$ cat config.mk
export PLATFORM = ihp-sg13g2
export DESIGN_NAME = alu_seq_display
export DESIGN_NICKNAME = d
export VERILOG_FILES = /design/src/rtl/alu_seq_display.sv
export SDC_FILE = /design/constraint.sdc
export NUM_CORES = 1
export LEC_CHECK = 0
export BUFFER_PORTS_ARGS = -buffer_cell sg13g2_buf_1
export CORE_MARGIN = 20
export CORE_UTILIZATION = 32
export DETAILED_ROUTE_END_ITERATION = 10
export GPL_ROUTABILITY_DRIVEN = 0
export PLACE_DENSITY = 0.55
export SLEW_MARGIN = 5
export SYNTH_ARGS = -nofsm -noshare
export SYNTH_HDL_FRONTEND = slang
export SYNTH_SLANG_ARGS = --single-unit
$ cat constraint.sdc
create_clock -name clk_100Mhz -period 7.15 [get_ports clk_100Mhz]
set_clock_uncertainty 0.2 [all_clocks]
set_input_delay 0.715 -clock clk_100Mhz [delete_from_list [all_inputs] [get_ports clk_100Mhz]]
set_output_delay 0.715 -clock clk_100Mhz [all_outputs]
set_load 0.03 [all_outputs]
$ cat src/rtl/alu_seq_display.sv
// Registered WIDTH-bit ALU stepped by a slow enable pulse, with a multiplexed
// common-anode hex display of the result. Everything runs on one clock.
module alu_seq_display #(
  parameter int WIDTH      = 8,
  parameter int CLK_HZ     = 100_000_000,
  parameter int STEP_HZ    = 5,
  parameter int SCAN_HZ    = 1000,
  parameter int NUM_DIGITS = 4
) (
  input  logic                  clk_100Mhz,
  input  logic                  reset,
  input  logic [WIDTH-1:0]      data_a,
  input  logic [WIDTH-1:0]      data_b,
  input  logic [3:0]            alu_sel,
  input  logic                  acc_mode,
  input  logic                  hold,
  output logic [WIDTH-1:0]      result,
  output logic                  carry_flag,
  output logic                  zero_flag,
  output logic                  ovf_flag,
  output logic                  step_tick,
  output logic [6:0]            seg,
  output logic [NUM_DIGITS-1:0] digit
);

  localparam int STEP_DIV = CLK_HZ / STEP_HZ;
  localparam int SCAN_DIV = CLK_HZ / SCAN_HZ;
  localparam int STEP_W   = (STEP_DIV > 1) ? $clog2(STEP_DIV) : 1;
  localparam int SCAN_W   = (SCAN_DIV > 1) ? $clog2(SCAN_DIV) : 1;
  localparam int IDX_W    = (NUM_DIGITS > 1) ? $clog2(NUM_DIGITS) : 1;
  localparam int NIBBLES  = WIDTH / 4;
  localparam logic [WIDTH-1:0] MAX_POS = {1'b0, {(WIDTH-1){1'b1}}};
  localparam logic [WIDTH-1:0] MIN_NEG = {1'b1, {(WIDTH-1){1'b0}}};

  typedef enum logic [3:0] {
    OP_ADD = 4'h0, OP_SUB = 4'h1, OP_AND = 4'h2, OP_OR  = 4'h3,
    OP_XOR = 4'h4, OP_NOT = 4'h5, OP_SHL = 4'h6, OP_SHR = 4'h7,
    OP_ROL = 4'h8, OP_ROR = 4'h9, OP_INC = 4'hA, OP_DEC = 4'hB,
    OP_MUL = 4'hC, OP_CMP = 4'hD, OP_PSB = 4'hE, OP_PSA = 4'hF
  } aluOp_e;

  logic [STEP_W-1:0]     r_stepCnt;
  logic                  r_stepTick;
  logic [WIDTH-1:0]      r_result;
  logic                  r_carry, r_zero, r_ovf;
  logic [SCAN_W-1:0]     r_scanCnt;
  logic [IDX_W-1:0]      r_digitIdx;
  logic [6:0]            r_seg;
  logic [NUM_DIGITS-1:0] r_digit;

  logic [WIDTH-1:0]   w_opA, w_res, w_dec;
  logic               w_carry, w_ovf, w_blank;
  logic [WIDTH:0]     w_sum, w_diff, w_inc;
  logic [2*WIDTH-1:0] w_prod;
  logic [3:0]         w_nibble;
  logic [6:0]         w_hexSeg;

  // Tick is registered so the first pulse lands exactly STEP_DIV edges after reset.
  always_ff @(posedge clk_100Mhz or posedge reset) begin
    if (reset) begin
      r_stepCnt  <= '0;
      r_stepTick <= 1'b0;
    end else if (r_stepCnt == STEP_W'(STEP_DIV - 1)) begin
      r_stepCnt  <= '0;
      r_stepTick <= 1'b1;
    end else begin
      r_stepCnt  <= r_stepCnt + STEP_W'(1);
      r_stepTick <= 1'b0;
    end
  end

  assign w_opA  = acc_mode ? r_result : data_a;
  assign w_sum  = {1'b0, w_opA} + {1'b0, data_b};
  assign w_diff = {1'b0, w_opA} - {1'b0, data_b};
  assign w_inc  = {1'b0, w_opA} + (WIDTH+1)'(1);
  assign w_dec  = w_opA - WIDTH'(1);
  assign w_prod = (2*WIDTH)'(w_opA) * (2*WIDTH)'(data_b);

  always_comb begin
    w_res   = '0;
    w_carry = 1'b0;
    w_ovf   = 1'b0;
    case (aluOp_e'(alu_sel))
      OP_ADD: begin
        w_res   = w_sum[WIDTH-1:0];
        w_carry = w_sum[WIDTH];
        w_ovf   = (w_opA[WIDTH-1] == data_b[WIDTH-1]) && (w_res[WIDTH-1] != w_opA[WIDTH-1]);
      end
      OP_SUB: begin
        w_res   = w_diff[WIDTH-1:0];
        w_carry = w_diff[WIDTH];
        w_ovf   = (w_opA[WIDTH-1] != data_b[WIDTH-1]) && (w_res[WIDTH-1] != w_opA[WIDTH-1]);
      end
      OP_AND: w_res = w_opA & data_b;
      OP_OR:  w_res = w_opA | data_b;
      OP_XOR: w_res = w_opA ^ data_b;
      OP_NOT: w_res = ~w_opA;
      OP_SHL: begin
        w_res   = {w_opA[WIDTH-2:0], 1'b0};
        w_carry = w_opA[WIDTH-1];
      end
      OP_SHR: begin
        w_res   = {1'b0, w_opA[WIDTH-1:1]};
        w_carry = w_opA[0];
      end
      OP_ROL: w_res = {w_opA[WIDTH-2:0], w_opA[WIDTH-1]};
      OP_ROR: w_res = {w_opA[0], w_opA[WIDTH-1:1]};
      OP_INC: begin
        w_res   = w_inc[WIDTH-1:0];
        w_carry = w_inc[WIDTH];
        w_ovf   = (w_opA == MAX_POS);
      end
      OP_DEC: begin
        w_res   = w_dec;
        w_carry = (w_opA == '0);
        w_ovf   = (w_opA == MIN_NEG);
      end
      OP_MUL: begin
        w_res   = w_prod[WIDTH-1:0];
        w_carry = |w_prod[2*WIDTH-1:WIDTH];
      end
      OP_CMP: begin
        w_res   = WIDTH'(w_opA < data_b);
        w_carry = (w_opA == data_b);
      end
      OP_PSB: w_res = data_b;
      OP_PSA: w_res = w_opA;
      default: w_res = '0;
    endcase
  end

  always_ff @(posedge clk_100Mhz or posedge reset) begin
    if (reset) begin
      r_result <= '0;
      r_carry  <= 1'b0;
      r_zero   <= 1'b0;
      r_ovf    <= 1'b0;
    end else if (r_stepTick && !hold) begin
      r_result <= w_res;
      r_carry  <= w_carry;
      r_zero   <= (w_res == '0);
      r_ovf    <= w_ovf;
    end
  end

  always_ff @(posedge clk_100Mhz or posedge reset) begin
    if (reset) begin
      r_scanCnt  <= '0;
      r_digitIdx <= '0;
    end else if (r_scanCnt == SCAN_W'(SCAN_DIV - 1)) begin
      r_scanCnt  <= '0;
      r_digitIdx <= (r_digitIdx == IDX_W'(NUM_DIGITS - 1)) ? '0 : r_digitIdx + IDX_W'(1);
    end else begin
      r_scanCnt  <= r_scanCnt + SCAN_W'(1);
    end
  end

  assign w_nibble = 4'(r_result >> (4 * r_digitIdx));
  assign w_blank  = (int'(r_digitIdx) >= NIBBLES);

  always_comb begin
    w_hexSeg = 7'h7F;
    case (w_nibble)
      4'h0: w_hexSeg = 7'h40;
      4'h1: w_hexSeg = 7'h79;
      4'h2: w_hexSeg = 7'h24;
      4'h3: w_hexSeg = 7'h30;
      4'h4: w_hexSeg = 7'h19;
      4'h5: w_hexSeg = 7'h12;
      4'h6: w_hexSeg = 7'h02;
      4'h7: w_hexSeg = 7'h78;
      4'h8: w_hexSeg = 7'h00;
      4'h9: w_hexSeg = 7'h10;
      4'hA: w_hexSeg = 7'h08;
      4'hB: w_hexSeg = 7'h03;
      4'hC: w_hexSeg = 7'h46;
      4'hD: w_hexSeg = 7'h21;
      4'hE: w_hexSeg = 7'h06;
      4'hF: w_hexSeg = 7'h0E;
      default: w_hexSeg = 7'h7F;
    endcase
  end

  // Digits beyond the result width stay blank but keep their anode in the scan.
  always_ff @(posedge clk_100Mhz or posedge reset) begin
    if (reset) begin
      r_seg   <= 7'h7F;
      r_digit <= '1;
    end else begin
      r_seg   <= w_blank ? 7'h7F : w_hexSeg;
      r_digit <= ~(NUM_DIGITS'(1) << r_digitIdx);
    end
  end

  assign result     = r_result;
  assign carry_flag = r_carry;
  assign zero_flag  = r_zero;
  assign ovf_flag   = r_ovf;
  assign step_tick  = r_stepTick;
  assign seg        = r_seg;
  assign digit      = r_digit;

endmodule

==> flow_metrics.tcl <==
set metrics [dict create \
    outcome "finished, violations left" \
    violations "fanout limit" \
    track_usage 0.0716 \
    p_leak_nw 1840 \
    cts_resized 0 \
    synth_commonest_cells "130 x nand2_1, 115 x o21ai_1, 113 x nor2_1, 78 x buf_1, 74 x a21oi_1" \
    antenna_found_initial 0 \
    setup_viol 0 \
    pin_count 47 \
    initial_utilization 0.327 \
    ys.flop_type "dfrbpq_1" \
    yosys_register_bits 67 \
    die_w_um 252 \
    fin_ws_ns 3.35 \
    post-route-period-util 0.532 \
    cts_root_buf "buf_8" \
    max_slew_margin 0.829 \
    rsz0062_at_grt "no" \
    clock_latency_ns 0.29 \
    slew_viol_final 0 \
    fmax_mhz 263 \
    syn_area_um2 14300 \
    hpwl_mm 28.0 \
    antenna_cells 0 \
    drv_cap 0 \
    cts_buffers 17 \
    synth_fp_nets 1206 \
    avgSynthCellArea_um2 12.1 \
    grt_pass1_vias 8256 \
    ant_nets 0 \
    post-cts-setup-buffer-count 0 \
    cts_tree "built" \
    via_per_inst 6.86 \
    nets 1261 \
    tightestPinTransition_ns 0.429 \
    dp_slack_ns 3.07 \
    syn_inst 1182 \
    grt_start_max_net_pins 17 \
    finalPower_w 0.00123 \
    gr-total-overflow 0 \
    core_um2 43900 \
    die-area_um2 63400 \
    synth.distinct_cells 35 \
    cp.arrival_ns 3.77 \
    clk_path_buf_depth 2 \
    rows 55 \
    setup_tns_ns 0 \
    drv_fanout 1 \
    wire_per_inst_um 27.5 \
    syn2layout_area_growth_pct 6.37 \
    routed_wl_mm 34.3 \
    cts_max_level 4 \
    yosysMostFrequentCell "nand2_1" \
    yosysTopAreaCell "dfrbpq_1" \
    grt_pass1_wl_mm 53.6 \
    critPathKind "in -> reg" \
    cp-start-kind "input pin" \
    clock_sinks 67 \
    dr.pass1.iters 4 \
    dpl_cell_area_um2 14400 \
    hold_viol_final 0 \
    stdcell_area_um2 15300 \
    hold_path_class "reg -> reg" \
    yosysSeqAreaShare 0.229 \
    synth_top_cells_by_area "dfrbpq_1 23%, o21ai_1 7.3%, xnor2_1 6.9%, nand2_1 6.6%, nor2_1 5.7%" \
    path_max_fanout 8 \
    yosysWarnings 1 \
    min_period_ns 3.80 \
    drtIter0Drc 608 \
    vias 8563 \
    clk_pin_slew_ns 0.03 \
    cp.required_ns 7.11 \
    synth_top_area_frac 0.229 \
    ir_worst_vdd_mv 1.57 \
    io_buffers 46 \
    num_tap_cells 0 \
    drive_gt1_frac 0.0200 \
    crit_path_end_kind "flop" \
    hold_buffers 0 \
    die_y_um 252 \
    route.detailed.drc 0 \
    power.density_nw_per_um2 80.5 \
]
-- worst paths after layout --
kind / start / to / slack, ns / cells after the start
max: acc_mode / zero_flag / 3.35 / 19
max in group asynchronous: reset / step_tick / 5.40 / 6
max reg2reg: result[4] / carry_flag / 4.01 / 15
min reg2reg: r_stepCnt[4] / r_stepCnt[4] / 0.08 / 1
min in group asynchronous: reset / seg[5] / 0.49 / 2
min: r_stepCnt[4] / r_stepCnt[4] / 0.08 / 1
-- metrics by stage --
| step | hold slack (ns) | utilization | cells |
|---|---|---|---|
| finish | 0.0776 | 0.348 | 1248 |
| global route | 0.0952 | 0.348 | 1248 |
| CTS | 0.0811 | 0.348 | 1248 |
| detailed placement | 0.0699 | 0.329 | 1218 |
| global placement | 0.0658 | 0.329 | 1218 |
| floorplan | 0.0549 | - | 1182 |
-- worst max-delay path, cell delays in order --
cell	delay, ns
buf_1	0.16
buf_1	0.19
buf_1	0.18
buf_1	0.19
mux2_1	0.24
buf_1	0.14
buf_1	0.15
buf_1	0.16
nor3_1	0.26
nand2_1	0.23
o21ai_1	0.13
o21ai_1	0.07
nand3_1	0.06
o21ai_1	0.11
nor4_1	0.32
nand4_1	0.17
nor2_1	0.09
nand3_1	0.10
o21ai_1	0.09
-- cell families (layout without fill, tap and decap cells) --
family | Yosys count | count (layout) | share of synthesized area
simple gates | 524 | 524 | 0.324
buf+inv | 151 | 217 | 0.0830
flops | 67 | 67 | 0.229
compound gates | 312 | 312 | 0.230
mux | 21 | 21 | 0.0266
xor+xnor | 107 | 107 | 0.108
-- flip-flops by register name (all words and copies together), names as in the netlist --
signal	count
zero_flag	1
ovf_flag	1
r_scanCnt	17
seg	7
r_digitIdx	2
r_stepCnt	25
carry_flag	1
digit	4
step_tick	1
result	8
-- layout by cell type, fill, tap and decap left out --
master	instances
nand2b_2	3
nor4_1	18
nand3b_1	5
o21ai_1	115
and3_1	12
mux2_1	21
and2_1	40
nand2b_1	36
or4_1	4
nor2b_1	15
nor2_1	113
a221oi_1	53
or2_1	12
or3_1	14
a21o_2	1
a21oi_1	74
buf_16	16
nand4_1	39
buf_8	1
buf_1	147
and4_1	9
a21o_1	25
nand2_2	1
nor4_2	2
nor2_2	1
nand3_1	40
a22oi_1	44
nor3_1	30
nand2_1	130
xor2_1	39
dfrbpq_1	67
xnor2_1	68
inv_1	53
-- per-layer routing --
metal,vias to the layer above,wire (um),GRT usage
Metal5,-,5,0
Metal4,2,1440,0
Metal3,284,15800,0.119
Metal2,3940,17100,0.173
Metal1,4337,-,-
-- power by group --
group          total, W  switching [W]  internal (W)
registers      0.000496              0      0.000496
logic          0.000257       0.000164     0.0000930
clock network  0.000475       0.000133      0.000340
-- layout make-up --
class / count / area (um^2)
Clock buffer: 17 / 749
Clock inverter: 13 / 70.8
Fill cell: 2957 / 28600
Sequential cell: 67 / 3280
Inverter: 40 / 218
Multi-Input combinational cell: 964 / 9870
Timing Repair Buffer: 147 / 1070
Power figures use the tool's default switching activity.
